$ cat src/rtl/lcd_msg_pkg.sv
// Message codes and 16-character line texts for the shared parking LCD.
package lcd_msg_pkg;

  localparam logic [2:0] MSG_IDLE      = 3'd0;
  localparam logic [2:0] MSG_WELCOME   = 3'd1;
  localparam logic [2:0] MSG_FULL      = 3'd2;
  localparam logic [2:0] MSG_ENTER_KEY = 3'd3;
  localparam logic [2:0] MSG_WRONG_KEY = 3'd4;
  localparam logic [2:0] MSG_GATE_OPEN = 3'd5;

  // Each literal is exactly 16 characters, MSB = leftmost character.
  localparam logic [127:0] TXT_IDLE_L1      = "Parking Ready   ";
  localparam logic [127:0] TXT_IDLE_L2      = "Spaces Avail    ";
  localparam logic [127:0] TXT_WELCOME_L1   = "Welcome!        ";
  localparam logic [127:0] TXT_WELCOME_L2   = "Please Enter Key";
  localparam logic [127:0] TXT_FULL_L1      = "Parking Full    ";
  localparam logic [127:0] TXT_FULL_L2      = "Please Wait     ";
  localparam logic [127:0] TXT_ENTER_KEY_L1 = "Enter Pass Key  ";
  localparam logic [127:0] TXT_ENTER_KEY_L2 = "Then Press OK   ";
  localparam logic [127:0] TXT_WRONG_KEY_L1 = "Wrong Pass Key  ";
  localparam logic [127:0] TXT_WRONG_KEY_L2 = "Try Again       ";
  localparam logic [127:0] TXT_GATE_OPEN_L1 = "Gate Open       ";
  localparam logic [127:0] TXT_GATE_OPEN_L2 = "Drive Safely    ";
  localparam logic [127:0] TXT_BLANK        = {16{8'h20}};

endpackage

$ cat src/rtl/lcd_msg_scheduler_if.sv
// Request/grant and display bus between the requesters and the LCD scheduler.
interface lcd_msg_scheduler_if #(
  parameter int unsigned N_REQ = 4
) ();
  localparam int unsigned ID_W = (N_REQ > 1) ? $clog2(N_REQ) : 1;

  logic [N_REQ-1:0]   iREQ;
  logic [3*N_REQ-1:0] iMSG;
  logic [N_REQ-1:0]   oGNT;
  logic [127:0]       oLINE1;
  logic [127:0]       oLINE2;
  logic               oUPDATE;
  logic               oBUSY;
  logic [ID_W-1:0]    oCUR_ID;

  modport master (
    output iREQ, iMSG,
    input  oGNT, oLINE1, oLINE2, oUPDATE, oBUSY, oCUR_ID
  );

  modport slave (
    input  iREQ, iMSG,
    output oGNT, oLINE1, oLINE2, oUPDATE, oBUSY, oCUR_ID
  );
endinterface

$ cat src/rtl/lcd_msg_rom.sv
// Combinational message-code to two-line text lookup; unused codes show blanks.
module lcd_msg_rom
  import lcd_msg_pkg::*;
(
  input  logic [2:0]   code,
  output logic [127:0] line1,
  output logic [127:0] line2
);
  always_comb begin
    line1 = TXT_BLANK;
    line2 = TXT_BLANK;
    case (code)
      MSG_IDLE:      begin line1 = TXT_IDLE_L1;      line2 = TXT_IDLE_L2;      end
      MSG_WELCOME:   begin line1 = TXT_WELCOME_L1;   line2 = TXT_WELCOME_L2;   end
      MSG_FULL:      begin line1 = TXT_FULL_L1;      line2 = TXT_FULL_L2;      end
      MSG_ENTER_KEY: begin line1 = TXT_ENTER_KEY_L1; line2 = TXT_ENTER_KEY_L2; end
      MSG_WRONG_KEY: begin line1 = TXT_WRONG_KEY_L1; line2 = TXT_WRONG_KEY_L2; end
      MSG_GATE_OPEN: begin line1 = TXT_GATE_OPEN_L1; line2 = TXT_GATE_OPEN_L2; end
      default:       ;
    endcase
  end
endmodule

$ cat src/rtl/lcd_msg_scheduler.sv
// Fixed-priority, preemptive scheduler sharing the 16x2 LCD between requesters.
module lcd_msg_scheduler
  import lcd_msg_pkg::*;
#(
  parameter int unsigned N_REQ       = 4,
  parameter int unsigned HOLD_CYCLES = 50_000_000,
  parameter int unsigned CNT_W       = 26
) (
  input  logic                iCLK,
  input  logic                iRST_N,
  lcd_msg_scheduler_if.slave  bus
);
  localparam int unsigned      ID_W      = (N_REQ > 1) ? $clog2(N_REQ) : 1;
  localparam logic [CNT_W-1:0] HOLD_LOAD = CNT_W'(HOLD_CYCLES - 1);

  typedef enum logic {S_IDLE, S_SHOW} state_e;

  state_e           state;
  logic [N_REQ-1:0] gnt_q;
  logic [127:0]     line1_q;
  logic [127:0]     line2_q;
  logic             upd_q;
  logic             busy_q;
  logic [ID_W-1:0]  cur_q;
  logic [CNT_W-1:0] cnt_q;

  logic             any_req;
  logic             pre_req;
  logic             do_grant;
  logic             do_release;
  logic [ID_W-1:0]  win_id;
  logic [N_REQ-1:0] win_oh;
  logic [2:0]       win_code;
  logic [127:0]     rom_l1;
  logic [127:0]     rom_l2;

  // Scanning from the top down leaves the lowest set index as the winner.
  always_comb begin
    win_id   = '0;
    win_oh   = '0;
    win_code = '0;
    pre_req  = 1'b0;
    any_req  = |bus.iREQ;
    for (int unsigned i = N_REQ; i > 0; i--) begin
      if (bus.iREQ[i-1]) begin
        win_id       = ID_W'(i - 1);
        win_oh       = '0;
        win_oh[i-1]  = 1'b1;
        win_code     = bus.iMSG[3*(i-1) +: 3];
      end
    end
    for (int unsigned i = 0; i < N_REQ; i++) begin
      if (bus.iREQ[i] && (ID_W'(i) < cur_q)) pre_req = 1'b1;
    end
  end

  always_comb begin
    do_grant   = 1'b0;
    do_release = 1'b0;
    if (state == S_IDLE) begin
      do_grant = any_req;
    end else begin
      do_grant   = pre_req || ((cnt_q == '0) && any_req);
      do_release = (cnt_q == '0) && !any_req;
    end
  end

  lcd_msg_rom u_rom (
    .code  (win_code),
    .line1 (rom_l1),
    .line2 (rom_l2)
  );

  always_ff @(posedge iCLK or negedge iRST_N) begin
    if (!iRST_N) begin
      state   <= S_IDLE;
      gnt_q   <= '0;
      line1_q <= TXT_IDLE_L1;
      line2_q <= TXT_IDLE_L2;
      upd_q   <= 1'b0;
      busy_q  <= 1'b0;
      cur_q   <= '0;
      cnt_q   <= '0;
    end else begin
      gnt_q <= '0;
      upd_q <= 1'b0;
      if (do_grant) begin
        state   <= S_SHOW;
        gnt_q   <= win_oh;
        line1_q <= rom_l1;
        line2_q <= rom_l2;
        upd_q   <= 1'b1;
        busy_q  <= 1'b1;
        cur_q   <= win_id;
        cnt_q   <= HOLD_LOAD;
      end else if (do_release) begin
        state   <= S_IDLE;
        line1_q <= TXT_IDLE_L1;
        line2_q <= TXT_IDLE_L2;
        upd_q   <= 1'b1;
        busy_q  <= 1'b0;
        cur_q   <= '0;
      end else if (state == S_SHOW) begin
        cnt_q <= cnt_q - 1'b1;
      end
    end
  end

  assign bus.oGNT    = gnt_q;
  assign bus.oLINE1  = line1_q;
  assign bus.oLINE2  = line2_q;
  assign bus.oUPDATE = upd_q;
  assign bus.oBUSY   = busy_q;
  assign bus.oCUR_ID = cur_q;

endmodule

$ cat src/flat_wrapper.sv
// flat-port wrapper written by rule: the top's interface ports become plain ports
module lcd_msg_scheduler_flat import lcd_msg_pkg::*;
#(
  parameter int unsigned N_REQ       = 4,
  parameter int unsigned HOLD_CYCLES = 50_000_000,
  parameter int unsigned CNT_W       = 26
)
  (iCLK, iRST_N, bus_iREQ, bus_iMSG, bus_oGNT, bus_oLINE1, bus_oLINE2, bus_oUPDATE, bus_oBUSY, bus_oCUR_ID);
  lcd_msg_scheduler_if #(.N_REQ(N_REQ)) bus_i ();
  input  logic iCLK;
  input  logic iRST_N;
  input wire logic [$bits(bus_i.iREQ)-1:0] bus_iREQ;
  input wire logic [$bits(bus_i.iMSG)-1:0] bus_iMSG;
  output wire logic [$bits(bus_i.oGNT)-1:0] bus_oGNT;
  output wire logic [$bits(bus_i.oLINE1)-1:0] bus_oLINE1;
  output wire logic [$bits(bus_i.oLINE2)-1:0] bus_oLINE2;
  output wire logic [$bits(bus_i.oUPDATE)-1:0] bus_oUPDATE;
  output wire logic [$bits(bus_i.oBUSY)-1:0] bus_oBUSY;
  output wire logic [$bits(bus_i.oCUR_ID)-1:0] bus_oCUR_ID;
  assign bus_i.iREQ = bus_iREQ;
  assign bus_i.iMSG = bus_iMSG;
  assign bus_oGNT = bus_i.oGNT;
  assign bus_oLINE1 = bus_i.oLINE1;
  assign bus_oLINE2 = bus_i.oLINE2;
  assign bus_oUPDATE = bus_i.oUPDATE;
  assign bus_oBUSY = bus_i.oBUSY;
  assign bus_oCUR_ID = bus_i.oCUR_ID;
  lcd_msg_scheduler #(.N_REQ(N_REQ), .HOLD_CYCLES(HOLD_CYCLES), .CNT_W(CNT_W)) u_core (.iCLK(iCLK), .iRST_N(iRST_N), .bus(bus_i));
endmodule
$ cat config.mk
export PLATFORM = asap7
export DESIGN_NAME = lcd_msg_scheduler_flat
export DESIGN_NICKNAME = d
export VERILOG_FILES = /design/src/rtl/lcd_msg_pkg.sv /design/src/rtl/lcd_msg_scheduler_if.sv /design/src/rtl/lcd_msg_rom.sv /design/src/rtl/lcd_msg_scheduler.sv /design/src/flat_wrapper.sv
export SDC_FILE = /design/constraint.sdc
export NUM_CORES = 1
export LEC_CHECK = 0
export BUFFER_PORTS_ARGS = -buffer_cell BUFx2_ASAP7_75t_R
export CORE_UTILIZATION = 53
export CORNER = BC
export CTS_CLUSTER_SIZE = 40
export DETAILED_ROUTE_END_ITERATION = 10
export PLACE_DENSITY = 0.95
export SLEW_MARGIN = 25
export SYNTH_ARGS = -nofsm -noshare
export SYNTH_HDL_FRONTEND = slang
export SYNTH_SLANG_ARGS = --single-unit
$ cat constraint.sdc
# times in ps, capacitances in fF
create_clock -name iCLK -period 340 [get_ports iCLK]
set_input_delay 34 -clock iCLK [delete_from_list [all_inputs] [get_ports iCLK]]
set_output_delay 34 -clock iCLK [all_outputs]
set_load 1 [all_outputs]
$ cat asap7_excerpts/config.mk
# From asap7/config.mk (excerpt)
# The design's config.mk overrides what is set with ?=.
export DONT_USE_CELLS          = *x1p*_ASAP7* *xp*_ASAP7*
export DONT_USE_CELLS          += SDF* ICG*
export IO_PLACER_H             ?= M4
export IO_PLACER_V             ?= M5
export PLACE_DENSITY ?= 0.60
export MIN_ROUTING_LAYER       ?= M2
export MIN_CLK_ROUTING_LAYER   ?= M4
export MAX_ROUTING_LAYER       ?= M7
$ cat asap7_excerpts/tech.lef
# From asap7/lef/asap7_tech_1x_201209.lef (excerpt)
LAYER M1
  TYPE ROUTING ;
  DIRECTION VERTICAL ;
  PITCH 0.036 ;
  WIDTH 0.018 ;
END M1
LAYER M2
  TYPE ROUTING ;
  DIRECTION HORIZONTAL ;
  WIDTH 0.018 ;
  PITCH 0.045 0.036 ;
END M2
LAYER M3
  TYPE ROUTING ;
  DIRECTION VERTICAL ;
  PITCH 0.036 ;
  WIDTH 0.018 ;
END M3
LAYER M4
  TYPE ROUTING ;
  DIRECTION HORIZONTAL ;
  PITCH 0.048 ;
  WIDTH 0.024 ;
END M4
LAYER M5
  TYPE ROUTING ;
  DIRECTION VERTICAL ;
  PITCH 0.048 ;
  WIDTH 0.024 ;
END M5
LAYER M6
  TYPE ROUTING ;
  DIRECTION HORIZONTAL ;
  PITCH 0.064 ;
  WIDTH 0.032 ;
END M6
LAYER M7
  TYPE ROUTING ;
  DIRECTION VERTICAL ;
  PITCH 0.064 ;
  WIDTH 0.032 ;
  TYPE ROUTING ;
  DIRECTION VERTICAL ;
END M7
# From asap7/lef/asap7sc7p5t_28_R_1x_220121a.lef (excerpt)
SITE asap7sc7p5t
  CLASS CORE ;
  SIZE 0.054 BY 0.270 ;
END asap7sc7p5t
$ cat asap7_excerpts/setRC.tcl
# From asap7/setRC.tcl (excerpt)
# kohm/um and fF/um, for estimates until the routed wires are extracted.
set_layer_rc -layer M2 -resistance 4.62311E-02 -capacitance 1.84542E-01
set_layer_rc -layer M3 -resistance 3.63251E-02 -capacitance 1.53955E-01
set_layer_rc -layer M4 -resistance 2.03083E-02 -capacitance 1.89434E-01
set_layer_rc -layer M5 -resistance 1.93005E-02 -capacitance 1.71593E-01
set_layer_rc -layer M6 -resistance 1.18619E-02 -capacitance 1.76146E-01
set_layer_rc -layer M7 -resistance 1.25311E-02 -capacitance 1.47030E-01
set_wire_rc -signal -resistance 3.23151E-02 -capacitance 1.73323E-01
set_wire_rc -clock -resistance 5.13971E-02 -capacitance 1.44549E-01
$ cat asap7_excerpts/cells.lib
/* Parts of the Liberty data used for synthesis and timing (excerpt, values as in the source). It
   holds, for a selection of cell families, the type with the most total area after synthesis (run
   1). Some cells of the worst setup path after layout (run 1) are included. Some of that path's
   arcs have their delay table, with only the index points near the path's slews and loads. Of an
   arc's conditions, only those that set its delay on the path are kept. Further tables are
   examples, with their first few index points only. Units and nominal conditions, the same in each
   file, are given once. Everything else is left out. */
/* asap7/lib/NLDM/asap7sc7p5t_AO_RVT_FF_nldm_211120.lib.gz */
library (asap7sc7p5t_AO_RVT_FF_nldm_211120) {
  delay_model : table_lookup;
  capacitive_load_unit (1,ff);
  leakage_power_unit : "1pW";
  time_unit : "1ps";
  voltage_unit : "1V";
  nom_temperature : 0;
  nom_voltage : 0.77;
  operating_conditions (PVT_0P77V_0C) {
    process : 1;
    temperature : 0;
    voltage : 0.77;
  }
  lu_table_template (delay_template_7x7_x1) {
    variable_1 : input_net_transition;
    variable_2 : total_output_net_capacitance;
  }
  cell (AOI22x1_ASAP7_75t_R) {
    area : 0.1458;
    pin (Y) {
      direction : output;
      function : "(!A1 * !B1) + (!A1 * !B2) + (!A2 * !B1) + (!A2 * !B2)";
      max_capacitance : 46.08;
      timing () {
        related_pin : "B1";
        timing_sense : negative_unate;
        timing_type : combinational;
        when : "(!A1 * !A2 * B2)";
        cell_fall (delay_template_7x7_x1) {
          index_1 ("20, 40, 80");
          index_2 ("5.76, 11.52");
          values ( \
            "20.4831, 32.03", \
            "24.1038, 36.0888", \
            "29.6041, 43.195" \
          );
        }
      }
    }
    pin (A1) {
      direction : input;
      capacitance : 1.19891;
    }
    pin (A2) {
      direction : input;
      capacitance : 1.33496;
    }
    pin (B1) {
      direction : input;
      capacitance : 1.10319;
    }
    pin (B2) {
      direction : input;
      capacitance : 1.24856;
    }
  }
}
/* asap7/lib/NLDM/asap7sc7p5t_INVBUF_RVT_FF_nldm_220122.lib.gz */
library (asap7sc7p5t_INVBUF_RVT_FF_nldm_211120) {
  lu_table_template (delay_template_7x7_x1) {
    variable_1 : input_net_transition;
    variable_2 : total_output_net_capacitance;
  }
  power_lut_template (power_template_7x7_x1) {
    variable_1 : input_transition_time;
    variable_2 : total_output_net_capacitance;
  }
  cell (BUFx2_ASAP7_75t_R) {
    area : 0.0729;
    leakage_power () {
      value : 86.9786;
    }
    pin (Y) {
      direction : output;
      function : "A";
      max_capacitance : 92.16;
      internal_power () {
        related_pin : "A";
        rise_power (power_template_7x7_x1) {
          index_1 ("5, 10");
          index_2 ("1.44, 2.88, 5.76");
          values ( \
            "0.225307, 0.235589, 0.246502", \
            "0.218563, 0.227516, 0.237905" \
          );
        }
      }
    }
    pin (A) {
      direction : input;
      capacitance : 0.577042;
    }
  }
  cell (BUFx3_ASAP7_75t_R) {
    area : 0.08748;
    pin (Y) {
      direction : output;
      function : "A";
      max_capacitance : 92.16;
      timing () {
        related_pin : "A";
        timing_sense : positive_unate;
        timing_type : combinational;
        cell_fall (delay_template_7x7_x1) {
          index_1 ("40, 80");
          index_2 ("11.52, 23.04");
          values ( \
            "30.9357, 40.0614", \
            "37.8172, 47.0131" \
          );
        }
      }
    }
    pin (A) {
      direction : input;
      capacitance : 0.693513;
    }
  }
  cell (INVx1_ASAP7_75t_R) {
    area : 0.04374;
    leakage_power () {
      value : 32.6162;
    }
    pin (Y) {
      direction : output;
      function : "!A";
      max_capacitance : 46.08;
    }
    pin (A) {
      direction : input;
      capacitance : 0.683716;
    }
  }
}
/* asap7/lib/NLDM/asap7sc7p5t_OA_RVT_FF_nldm_211120.lib.gz */
library (asap7sc7p5t_OA_RVT_FF_nldm_211120) {
  lu_table_template (delay_template_7x7_x1) {
    variable_1 : input_net_transition;
    variable_2 : total_output_net_capacitance;
  }
  cell (OA211x2_ASAP7_75t_R) {
    area : 0.11664;
    pin (Y) {
      direction : output;
      function : "(A1 * B * C) + (A2 * B * C)";
      max_capacitance : 92.16;
      timing () {
        related_pin : "C";
        timing_sense : positive_unate;
        timing_type : combinational;
        when : "(A1 * A2 * B)";
        cell_fall (delay_template_7x7_x1) {
          index_1 ("5, 10");
          index_2 ("1.44, 2.88");
          values ( \
            "27.1437, 30.0481", \
            "28.6706, 31.5883" \
          );
        }
      }
    }
    pin (A1) {
      direction : input;
      capacitance : 0.541166;
    }
    pin (A2) {
      direction : input;
      capacitance : 0.570419;
    }
    pin (B) {
      direction : input;
      capacitance : 0.437017;
    }
    pin (C) {
      direction : input;
      capacitance : 0.447261;
    }
  }
}
/* asap7/lib/NLDM/asap7sc7p5t_SIMPLE_RVT_FF_nldm_211120.lib.gz */
library (asap7sc7p5t_SIMPLE_RVT_FF_nldm_250407) {
  lu_table_template (delay_template_7x7) {
    variable_1 : input_net_transition;
    variable_2 : total_output_net_capacitance;
  }
  cell (AND4x2_ASAP7_75t_R) {
    area : 0.11664;
    pin (Y) {
      direction : output;
      function : "(A * B * C * D)";
      max_capacitance : 92.16;
      timing () {
        related_pin : "D";
        timing_sense : positive_unate;
        timing_type : combinational;
        cell_rise (delay_template_7x7) {
          index_1 ("10, 20, 40, 80");
          index_2 ("1.44, 2.88, 5.76");
          values ( \
            "26.9154, 30.1883, 35.5136", \
            "27.9629, 31.232, 36.5554", \
            "29.6108, 32.9151, 38.2894", \
            "32.0571, 35.4309, 40.8816" \
          );
        }
      }
    }
    pin (A) {
      direction : input;
      capacitance : 0.656848;
    }
    pin (B) {
      direction : input;
      capacitance : 0.613642;
    }
    pin (C) {
      direction : input;
      capacitance : 0.611367;
    }
    pin (D) {
      direction : input;
      capacitance : 0.629098;
    }
  }
  cell (AND5x2_ASAP7_75t_R) {
    area : 0.2916;
    pin (Y) {
      direction : output;
      function : "(A * B * C * D * E)";
      max_capacitance : 368.64;
      timing () {
        related_pin : "B";
        timing_sense : positive_unate;
        timing_type : combinational;
        cell_rise (delay_template_7x7) {
          index_1 ("20, 40");
          index_2 ("5.76, 11.52");
          values ( \
            "35.407, 44.4743", \
            "39.056, 48.2331" \
          );
        }
      }
    }
    pin (A) {
      direction : input;
      capacitance : 1.08663;
    }
    pin (B) {
      direction : input;
      capacitance : 1.0386;
    }
    pin (C) {
      direction : input;
      capacitance : 1.07039;
    }
    pin (D) {
      direction : input;
      capacitance : 1.03709;
    }
    pin (E) {
      direction : input;
      capacitance : 1.02537;
    }
  }
  cell (NAND2x1_ASAP7_75t_R) {
    area : 0.08748;
    cell_leakage_power : 73.0228;
    leakage_power () {
      value : 73.0228;
    }
    pin (Y) {
      direction : output;
      function : "(!A) + (!B)";
      max_capacitance : 46.08;
    }
    pin (A) {
      direction : input;
      capacitance : 1.07898;
    }
    pin (B) {
      direction : input;
      capacitance : 1.08055;
    }
  }
  cell (OR3x1_ASAP7_75t_R) {
    area : 0.08748;
    pin (Y) {
      direction : output;
      function : "(A) + (B) + (C)";
      max_capacitance : 46.08;
      timing () {
        related_pin : "A";
        timing_sense : positive_unate;
        timing_type : combinational;
        cell_fall (delay_template_7x7) {
          index_1 ("10, 20, 40");
          index_2 ("0.72, 1.44");
          values ( \
            "19.2306, 21.7854", \
            "22.079, 24.6317", \
            "26.5332, 29.1725" \
          );
        }
      }
    }
    pin (A) {
      direction : input;
      capacitance : 0.653695;
    }
    pin (B) {
      direction : input;
      capacitance : 0.613187;
    }
    pin (C) {
      direction : input;
      capacitance : 0.646268;
    }
  }
}
/* asap7/lib/NLDM/asap7sc7p5t_SEQ_RVT_FF_nldm_220123.lib */
library (asap7sc7p5t_SEQ_RVT_FF_nldm_220123) {
  lu_table_template (delay_template_7x7) {
    variable_1 : input_net_transition;
    variable_2 : total_output_net_capacitance;
  }
  power_lut_template (passive_power_template_7x1) {
    variable_1 : input_transition_time;
  }
  cell (DFFASRHQNx1_ASAP7_75t_R) {
    area : 0.37908;
    leakage_power () {
      value : 190.671;
    }
    pin (QN) {
      direction : output;
      function : "IQN";
      max_capacitance : 46.08;
      timing () {
        related_pin : "CLK";
        timing_sense : non_unate;
        timing_type : rising_edge;
        cell_rise (delay_template_7x7) {
          index_1 ("10, 20");
          index_2 ("2.88, 5.76");
          values ( \
            "47.8334, 57.5094", \
            "50.5411, 60.2201" \
          );
        }
      }
    }
    pin (CLK) {
      direction : input;
      capacitance : 0.503152;
      internal_power () {
        when : "(!D * !RESETN * !SETN * !QN)";
        rise_power (passive_power_template_7x1) {
          index_1 ("5, 10, 20");
          values ( \
            "0.3345, 0.32966, 0.324972" \
          );
        }
      }
    }
    pin (D) {
      direction : input;
      capacitance : 0.623429;
    }
    pin (RESETN) {
      direction : input;
      capacitance : 0.802909;
    }
    pin (SETN) {
      direction : input;
      capacitance : 1.16446;
    }
    ff (IQN,IQNN) {
      clear : "!SETN";
      clocked_on : "CLK";
      next_state : "!D";
      preset : "!RESETN";
    }
  }
}
* Yosys cells after proc, flatten, opt, wreduce, memory -nomap -nowiden
Index checks and enable logic that the tools add are counted.
** Word-level totals
- Memories kept :: 0
- Memory bits (read-only) :: 0
- Flip-flop bits (word level) :: 290
- Input bits :: 18
- Word-level logic and storage cells :: 63
- Bits in latches :: 0
- Bits in writable memories :: 0
** Operators by class
- Shift-type cells :: 0
- Order comparisons :: 3
- Divide/modulo/power cells :: 0
- Add/subtract/negate cells :: 1
- Multiplexer cells :: 33
- Equal/unequal tests :: 6
- Reductions and logical operators :: 13
- Multipliers :: 0
- Bitwise operators :: 0
** Operator list (count)
- $pmux 127 s6 :: 2
- $mux 128 :: 4
- $mux 26 :: 3
- $logic_not 26->1 :: 1
- $sub 26x1->26 const B :: 1
- $mux 4 :: 5
- $mux 2 :: 6
- $mux 3 :: 4
- $mux 1 :: 9
- $eq 3x2->1 const B :: 2
- $eq 3x3->1 const B :: 2
- $logic_and 1x1->1 :: 5
- $lt 1x2->1 const A :: 2
- $reduce_bool 2->1 :: 2
- $reduce_or 4->1 :: 1
- $eq 3x1->1 const B :: 1
- $logic_not 3->1 :: 1
- $lt 2x2->1 const A :: 1
- $ne 2x1->1 const B :: 1
- $reduce_and 2->1 :: 1
- $logic_not 1->1 :: 1
- $logic_or 1x1->1 :: 1

* Logic depth before layout (Yosys ltp)
Gate-level depths: netlist (run 1).
- Depth after elaboration :: 9
- Depth in mapped cells :: 8
- Mapped depth without buffers :: 7

* Hierarchy
Synthesis (run 1) repeated with hierarchy kept, for this count alone.
** Unflattened totals
- Cells, all modules :: 1285
- Area total of the unflattened synthesis :: 197.136 µm²
** By module, submodules not included
- lcd_msg_scheduler :: cells an instance 1014, instances 1, area each 175.820 µm²
- lcd_msg_rom :: cells an instance 271, instances 1, area each 21.316 µm²

* Worst setup path after synthesis (run 1)
Ideal clock, no wire load.
- Path type :: register to register
- From :: register u_core.cnt_q[1]
- To :: register u_core.line2_q[69] (netlist: u_core.bus.oLINE2[69])
- Buffers on the path :: 0
- Cell stages (with the launch flop) :: 8
- Arrival :: 225.4 ps
- Setup slack :: 100.0 ps
- Cell sequence :: DFFASRHQNx1 > AND5x2 > AND5x2 > AND4x2 > AOI22x1 > INVx4 > AND2x4 > AO22x2
** On the way
- Cells in the longest elaborated chain, start to end :: 5
- Elaborated cells on any way between the ends :: 8
** RTL lines
- from (decl) :: line lcd_msg_scheduler.sv:25 : logic [CNT_W-1:0] cnt_q;
- from (signal assigned) :: line lcd_msg_scheduler.sv:104 : cnt_q <= cnt_q - 1'b1;
- $logic_not 26->1 (*) :: line lcd_msg_scheduler.sv:63, lcd_msg_scheduler.sv:64
- $logic_and 1x1->1 :: line lcd_msg_scheduler.sv:63 : do_grant = pre_req || ((cnt_q == '0) && any_req);
- $logic_or 1x1->1 :: line lcd_msg_scheduler.sv:63
- $mux 1 :: line lcd_msg_scheduler.sv:60 : if (state == S_IDLE) begin
- $mux 128 or $reduce_bool 2->1 (tied branches)
- to (signal assigned) :: line lcd_msg_scheduler.sv:91 : line2_q <= rom_l2;
- to (decl) :: line lcd_msg_scheduler.sv:21 : logic [127:0] line2_q;
Mark *: on every way between the ends. The rest lies on a longest branch, timed or not.
A chain may end at the register's enable or synchronous reset.

* Worst setup path in the final report (run 1)
- From :: register u_core.cnt_q[1]
- To :: register u_core.line2_q[48] (netlist: u_core.bus.oLINE2[48])
The elaborated chain is that of the path after synthesis.

* The excerpt's cells in the synthesized netlist (run 1)
** Cells by type
- DFFASRHQNx1 :: count 88, area 33.359 µm²
- BUFx2 :: count 208, area 15.163 µm²
- INVx1 :: count 76, area 3.324 µm²
- NAND2x1 :: count 31, area 2.712 µm²
- AOI22x1 :: count 13, area 1.895 µm²
- OR3x1 :: count 11, area 0.962 µm²
- OA211x2 :: count 7, area 0.816 µm²
- AND4x2 :: count 6, area 0.700 µm²
- BUFx3 :: count 7, area 0.612 µm²
- AND5x2 :: count 2, area 0.583 µm²
- other types (33) :: count 164, area 18.648 µm²
- total :: count 613, area 78.776 µm²

* Worst setup path after layout (run 1), arc by arc
Loads are pin plus wire capacitance. Wire resistance can move a delay away from a plain table lookup.
** Start of the path
- Path type :: register to register
- Clock arrival at the launching flip-flop :: 48.4 ps
** Arcs
- DFFASRHQNx1 :: arc CLK->QN, transitions rise->rise, wire delay to the input 0.0 ps, input slew 19.8 ps, load capacitance 4.73 fF, arc delay 56.5 ps, arrival at the output 104.9 ps
- AND5x2 :: arc B->Y, transitions rise->rise, wire delay to the input 0.3 ps, input slew 39.6 ps, load capacitance 4.55 fF, arc delay 36.9 ps, arrival at the output 142.1 ps
- AND5x2 :: arc B->Y, transitions rise->rise, wire delay to the input 0.4 ps, input slew 21.8 ps, load capacitance 4.65 fF, arc delay 33.8 ps, arrival at the output 176.3 ps
- AND4x2 :: arc D->Y, transitions rise->rise, wire delay to the input 0.4 ps, input slew 22.1 ps, load capacitance 3.95 fF, arc delay 33.2 ps, arrival at the output 210.0 ps
- AOI22x1 :: arc B1->Y, transitions rise->fall, wire delay to the input 0.5 ps, input slew 20.6 ps, load capacitance 9.68 fF, arc delay 28.0 ps, arrival at the output 238.4 ps
- BUFx3 :: arc A->Y, transitions fall->fall, wire delay to the input 0.4 ps, input slew 53.6 ps, load capacitance 17.94 fF, arc delay 36.5 ps, arrival at the output 275.3 ps
- OR3x1 :: arc A->Y, transitions fall->fall, wire delay to the input 1.5 ps, input slew 37.2 ps, load capacitance 0.59 fF, arc delay 25.4 ps, arrival at the output 302.3 ps
- OA211x2 :: arc C->Y, transitions fall->fall, wire delay to the input 0.0 ps, input slew 9.2 ps, load capacitance 0.76 fF, arc delay 27.0 ps, arrival at the output 329.4 ps
** End of the path
- Arrival :: 329.4 ps
- Data required time :: 384.5 ps
- Setup slack :: 55.0 ps

==> results.yml, run 1 <==
worst_setup_path:
  cp_slowest_cell: "DFFASRHQNx1"
  endpoint_kind: "flip-flop"
  start_kind: "flip-flop"
  worst-setup-path-type: "reg2reg"
  path_max_fanout: 17
  cp.arrival_ps: 329
  max_stage_delay_ps: 57
  critPathTopFamily: "simple AND/OR/NAND/NOR gates"
  cpMostUsedCell: "AND5x2"
  critPathBufInv: 1
  worstPathRequired_ps: 384
  timing.critical_path.cells: "AND5x2 -> AND5x2 -> AND4x2 -> AOI22x1 -> BUFx3 -> OR3x1 -> OA211x2"
cells_and_area:
  fillers: 707
  layout_common_cells: "190 x BUFx2, 107 x TIEHIx1, 88 x DFFASRHQNx1"
  drive_gt1_frac: 0.373
  instances_no_fill: 873
  syn2layout_area_growth_pct: 13.1
  final_util: 0.617
  layout_commonest_cell: "BUFx2"
  nNetsFinal: 798
  num_antenna_cells: 0
timing:
  hold_viol_final: 0
  fin_crit_sh: 0.838
  tightest_slew_ps: 127
  fmax_mhz: 3510
  slew_viol_final: 0
  finalSetupViolations: 0
  tns_ps: 0
  period_needed_ps: 285
  slew_headroom: 0.604
  timing.hold.ws_ps: 3.14
  setup_slack_ps: 55.0
  skew_ps: 3.81
  rsz0062_at_grt: "no"
clock_tree:
  clkSinkCount: 88
  clock_latency_ps: 49
  cts-resized-gates: 0
  path_clk_slew_ps: 20
  cts_buffers: 9
  cts_root_buffer: "BUFx4"
  cts_tree: "done"
  clockBufferDepth: 2
  h-tree-depth: 3
worst_hold_path:
  hold_class: "in2reg"
route:
  drt_iter0_drc: 160
  wl_m4_um: 276
  avgRoutedWirePerCell_um: 1.83
  postRouteAntennaNets: 0
  drt-pass1-iter-count: 4
  drc_errors: 0
  dr_total_vias: 5392
  via_per_inst: 6.18
  drt-m2-wl_um: 443
  wl_m3_um: 749
  routed_wl_um: 1600
placement:
  place.gp.congestion: 0.581
  pre_cts_slack_ps: 59.9
  dp_hpwl_um: 1300
  port_buffers: 187
  dp.cells: 855
job:
  drv_cap: 0
synthesis:
  yosysWarnings: 1
  async_reset_ff_frac: 1.00
  syn_area_per_cell_um2: 0.129
  ys_seq_area_frac: 0.423
  synth_top_cell_by_area: "DFFASRHQNx1"
  yosys.cell_types.count: 43
  ys.flop_type: "DFFASRHQNx1"
  yosysTopAreaCellShare: 0.423
  ys_ff_latch: 88
  yosys-top-cells-area: "DFFASRHQNx1 42%, BUFx2 19%, INVx1 4.2%"
  synth_area_um2: 78.8
  syn_inst: 613
die:
  die_area_um2: 201
  die_w_um: 14.2
  dieHeight_um: 14.2
  fp.coreArea_um2: 144
  core.rowCount: 44
  start_util: 0.546
  ios: 282
grt:
  grt_pass1_vias: 4866
  grt_max_degree: 42
  gr-total-overflow: 0
  grtUsageTotal: 0.0939
  grt_pass1_wl_um: 2390
power_and_ir_drop:
  power.leakage_nw: 41.6
  ir_worst_vdd_uv: 5160
  p_per_area_nw_per_um2: 21100
status:
  outcome: "complete, no violations"
==> final cells by class <==
cell class | count | area, µm² | share of cell area
Clock buffer | 11 | 1.22 | 0.0137
Clock inverter | 5 | 0.685 | 0.00769
Inverter | 77 | 3.41 | 0.0383
Multi-Input combinational cell | 225 | 25.3 | 0.284
Sequential cell | 88 | 33.4 | 0.374
Tap cell | 88 | 2.57 | 0.0288
Tie cell | 182 | 7.96 | 0.0893
Timing Repair Buffer | 197 | 14.6 | 0.164
==> power by group <==
| group | internal (mW) | switching, mW | total [mW] |
|---|---|---|---|
| Clock | 0.0979 | 0.143 | 0.241 |
| Combinational | 0.486 | 0.525 | 1.01 |
| Sequential | 0.549 | 0.0768 | 0.626 |
| Total | 1.13 | 0.745 | 1.88 |
==> per-stage QoR <==
step / instance area (µm²) / total power [mW]
3_5_place_dp: 87.1 / 1.66
4_1_cts: 89.1 / 1.89
2_1_floorplan: 86.6 / 1.47
5_1_grt: 89.1 / 1.95
3_3_place_gp: 87.1 / 1.64
6_report: 89.1 / 1.88
==> sequential cells by signal (all words and copies together), names as in the netlist <==
name / flops
u_core.bus.oUPDATE: 1
u_core.cnt_q: 26
u_core.bus.oLINE1: 14
u_core.bus.oLINE2: 40
u_core.bus.oGNT: 4
u_core.state: 1
u_core.bus.oCUR_ID: 2
==> final timing paths <==
check | cells after the start | start | slack [ps] | endpoint
setup / recovery | 7 | u_core.cnt_q[1] | 55 | u_core.bus.oLINE2[48]
hold / removal | 2 | bus_iREQ[0] | 3 | u_core.bus.oGNT[0]
setup reg to reg | 7 | u_core.cnt_q[1] | 55 | u_core.bus.oLINE2[48]
hold reg to reg | 1 | u_core.bus.oLINE2[84] | 39 | u_core.bus.oLINE2[84]
max in group asynchronous | 3 | iRST_N | 232 | u_core.bus.oLINE2[48]
min in group asynchronous | 2 | iRST_N | 8 | u_core.bus.oGNT[3]
==> per-layer routing <==
metal,vias up,part of all wire,global-route usage
M1,1926,-,-
M2,2710,0.28,0.185
M3,584,0.47,0.182
M4,172,0.17,0.0533
M5,0,0.081,0.0441
M6,0,0,0
M7,-,0,0
==> logic make-up after synthesis <==
family,synth area share
other,0.00111
AO/OA/AOI/OAI,0.146
buffers and inverters,0.254
flip-flops,0.423
XOR/XNOR,0.0326
AND/OR/NAND/NOR,0.141
adder cells (fa/ha/maj),0.00167
==> worst reg2reg max path, stage by stage (launching register included) <==
cell and delay (ps):
DFFASRHQNx1 57, AND5x2 37, AND5x2 34, AND4x2 34
AOI22x1 28, BUFx3 37, OR3x1 27, OA211x2 27
==> synthesized netlist by cell type (6+ instances only) <==
library cell and count:
AND2x2 14, AND3x1 13, AND4x1 8, AND4x2 6
AO21x1 13, AO32x1 10, AOI21x1 14, AOI22x1 13
BUFx2 208, BUFx3 7, DFFASRHQNx1 88, INVx1 76
NAND2x1 31, NOR2x1 12, OA211x2 7, OA21x2 13
OAI21x1 7, OR3x1 11, XOR2x2 11
==> what timing repair did <==
action                                 CTS  global route
setup buffers                            0             0
endpoints found under the hold margin    1             1
hold buffers                             1             1
Power figures use the tool's default switching activity.
==> run 2: changes to the inputs <==
--- a/config.mk
+++ b/config.mk
@@ -6,11 +6,11 @@
 export NUM_CORES = 1
 export LEC_CHECK = 0
 export BUFFER_PORTS_ARGS = -buffer_cell BUFx2_ASAP7_75t_R
-export CORE_UTILIZATION = 53
+export CORE_UTILIZATION = 49
 export CORNER = BC
 export CTS_CLUSTER_SIZE = 40
 export DETAILED_ROUTE_END_ITERATION = 10
-export PLACE_DENSITY = 0.95
+export PLACE_DENSITY = 0.9
 export SLEW_MARGIN = 25
 export SYNTH_ARGS = -nofsm -noshare
 export SYNTH_HDL_FRONTEND = slang
==> constraint.sdc (replaced) <==
# times in ps, capacitances in fF
create_clock -name iCLK -period 290 [get_ports iCLK]
set_input_delay 29 -clock iCLK [delete_from_list [all_inputs] [get_ports iCLK]]
set_output_delay 29 -clock iCLK [all_outputs]
set_load 1 [all_outputs]
==> results.yml, run 2 (synthesis gave the netlist of run 1 again) <==
status:
  outcome: "complete, no violations"
grt:
  grt_pass1_wl_um: 2480
  grt_max_degree: 57
  grtUsageTotal: 0.0900
  gr-total-overflow: 0
  grt_pass1_vias: 5010
route:
  drc_errors: 0
  drt-pass1-iter-count: 5
  routed_wl_um: 1640
  postRouteAntennaNets: 0
  wl_m3_um: 757
  avgRoutedWirePerCell_um: 1.85
  wl_m4_um: 252
  drt_iter0_drc: 133
  via_per_inst: 6.14
  drt-m2-wl_um: 493
  dr_total_vias: 5423
timing:
  period_needed_ps: 273
  skew_ps: 3.36
  tns_ps: 0
  slew_headroom: 0.682
  tightest_slew_ps: 102
  hold_viol_final: 0
  fin_crit_sh: 0.942
  slew_viol_final: 0
  rsz0062_at_grt: "no"
  fmax_mhz: 3660
  setup_slack_ps: 17.0
  finalSetupViolations: 0
cells_and_area:
  seq_area_um2: 33.4
  nNetsFinal: 804
  fillers: 828
  final_util: 0.570
  drive_gt1_frac: 0.378
  largest_register_ffs: 40
  num_antenna_cells: 0
  instances_no_fill: 883
  multiInputGateArea_um2: 25.3
  syn2layout_area_growth_pct: 13.6
  final_cell_area_um2: 89.5
  layout_commonest_cell: "BUFx2"
  layout_common_cells: "195 x BUFx2, 107 x TIEHIx1, 88 x DFFASRHQNx1"
placement:
  port_buffers: 187
  dp_hpwl_um: 1330
  dp.cells: 862
  pre_cts_slack_ps: 30.3
  post_dp_cell_area_um2: 87.5
  place.gp.congestion: 0.571
die:
  dieHeight_um: 14.7
  die_w_um: 14.7
  die_area_um2: 215
  start_util: 0.502
  ios: 282
  core.rowCount: 46
  fp.coreArea_um2: 157
clock_tree:
  h-tree-depth: 3
  cts-resized-gates: 0
  clock_latency_ps: 48
  path_clk_slew_ps: 18
  cts_buffers: 9
  clkSinkCount: 88
  cts_tree: "done"
  clockBufferDepth: 2
  cts_root_buffer: "BUFx4"
worst_setup_path:
  max_stage_delay_ps: 55
  critPathBufInv: 2
  cp.arrival_ps: 307
  cpMostUsedCell: "AND5x2"
  r2r.worst_path.cells: 7
  r2r_end: "u_core.bus.oLINE2[93]"
  timing.critical_path.cells: "AND5x2 -> AND5x2 -> AND4x2 -> AOI22x1 -> BUFx6f -> AO32x1 -> INVx1"
  path_max_fanout: 41
  worstPathRequired_ps: 324
  start_kind: "flip-flop"
  cp_slowest_cell: "DFFASRHQNx1"
  endpoint_kind: "flip-flop"
  critPathTopFamily: "simple AND/OR/NAND/NOR gates"
  rr_startpoint: "u_core.cnt_q[0]"
  regToRegSetupSlack_ps: 17
  worst-setup-path-type: "reg2reg"
power_and_ir_drop:
  ir_worst_vdd_uv: 5290
  p_per_area_nw_per_um2: 24700
  power.leakage_nw: 41.9
worst_hold_path:
  hold_class: "in2async"
job:
  drv_cap: 0
-- run 2: final cells by class --
type,count,area share
clock buffers,14,0.0173
inverters,77,0.0381
tie cells,182,0.0889
repair buffers,203,0.168
well taps,92,0.0300
flip-flops and latches,88,0.373
clock inverters,2,0.00163
multi-input cells,225,0.283
-- run 2: how the worst max path moves through the flow --
stage | cells past startpoint | start | endpoint
after floorplan | 7 | u_core.cnt_q[1] | u_core.bus.oLINE2[69]
after global placement | 6 | u_core.cnt_q[0] | u_core.bus.oGNT[3]
after detailed placement | 6 | u_core.cnt_q[0] | u_core.bus.oGNT[3]
after CTS | 6 | u_core.cnt_q[0] | u_core.bus.oGNT[3]
after global routing | 7 | u_core.cnt_q[0] | u_core.bus.oLINE2[93]
final | 7 | u_core.cnt_q[0] | u_core.bus.oLINE2[93]
-- run 2: power breakdown --
part | internal, mW | switching [mW]
clock | 0.129 | 0.150
sequential | 0.645 | 0.0880
combinational | 0.578 | 0.622
-- run 2: worst reg2reg max path: cells and delay by family, from the launching register on --
kind | cells | stage delay, ps
and+or+nand+nor | 3 | 103
AOI/OAI and AO/OA | 2 | 67
buffers and inverters | 2 | 36
DFF | 1 | 55
-- run 2: repair_timing --
item                                   4_1_cts  5_1_grt
hold buffers                                 5        0
setup endpoints to repair                    0        0
setup buffers                                0        0
endpoints found under the hold margin        9        0
-- run 2: through the flow --
step / power (mW) / hold slack, ps
2_1_floorplan: 1.72 / 3.21
4_1_cts: 2.23 / 2.20
5_1_grt: 2.30 / 2.55
6_report: 2.21 / 4.43
3_5_place_dp: 1.96 / 34.1
3_3_place_gp: 1.94 / 34.2
-- run 2: routing by layer --
metal | up-vias | part of all wire | GRT usage
M7 | - | 0 | 0
M6 | 0 | 0 | 0
M5 | 0 | 0.081 | 0.0460
M4 | 182 | 0.15 | 0.0422
M3 | 521 | 0.46 | 0.169
M2 | 2782 | 0.30 | 0.188
M1 | 1938 | - | -
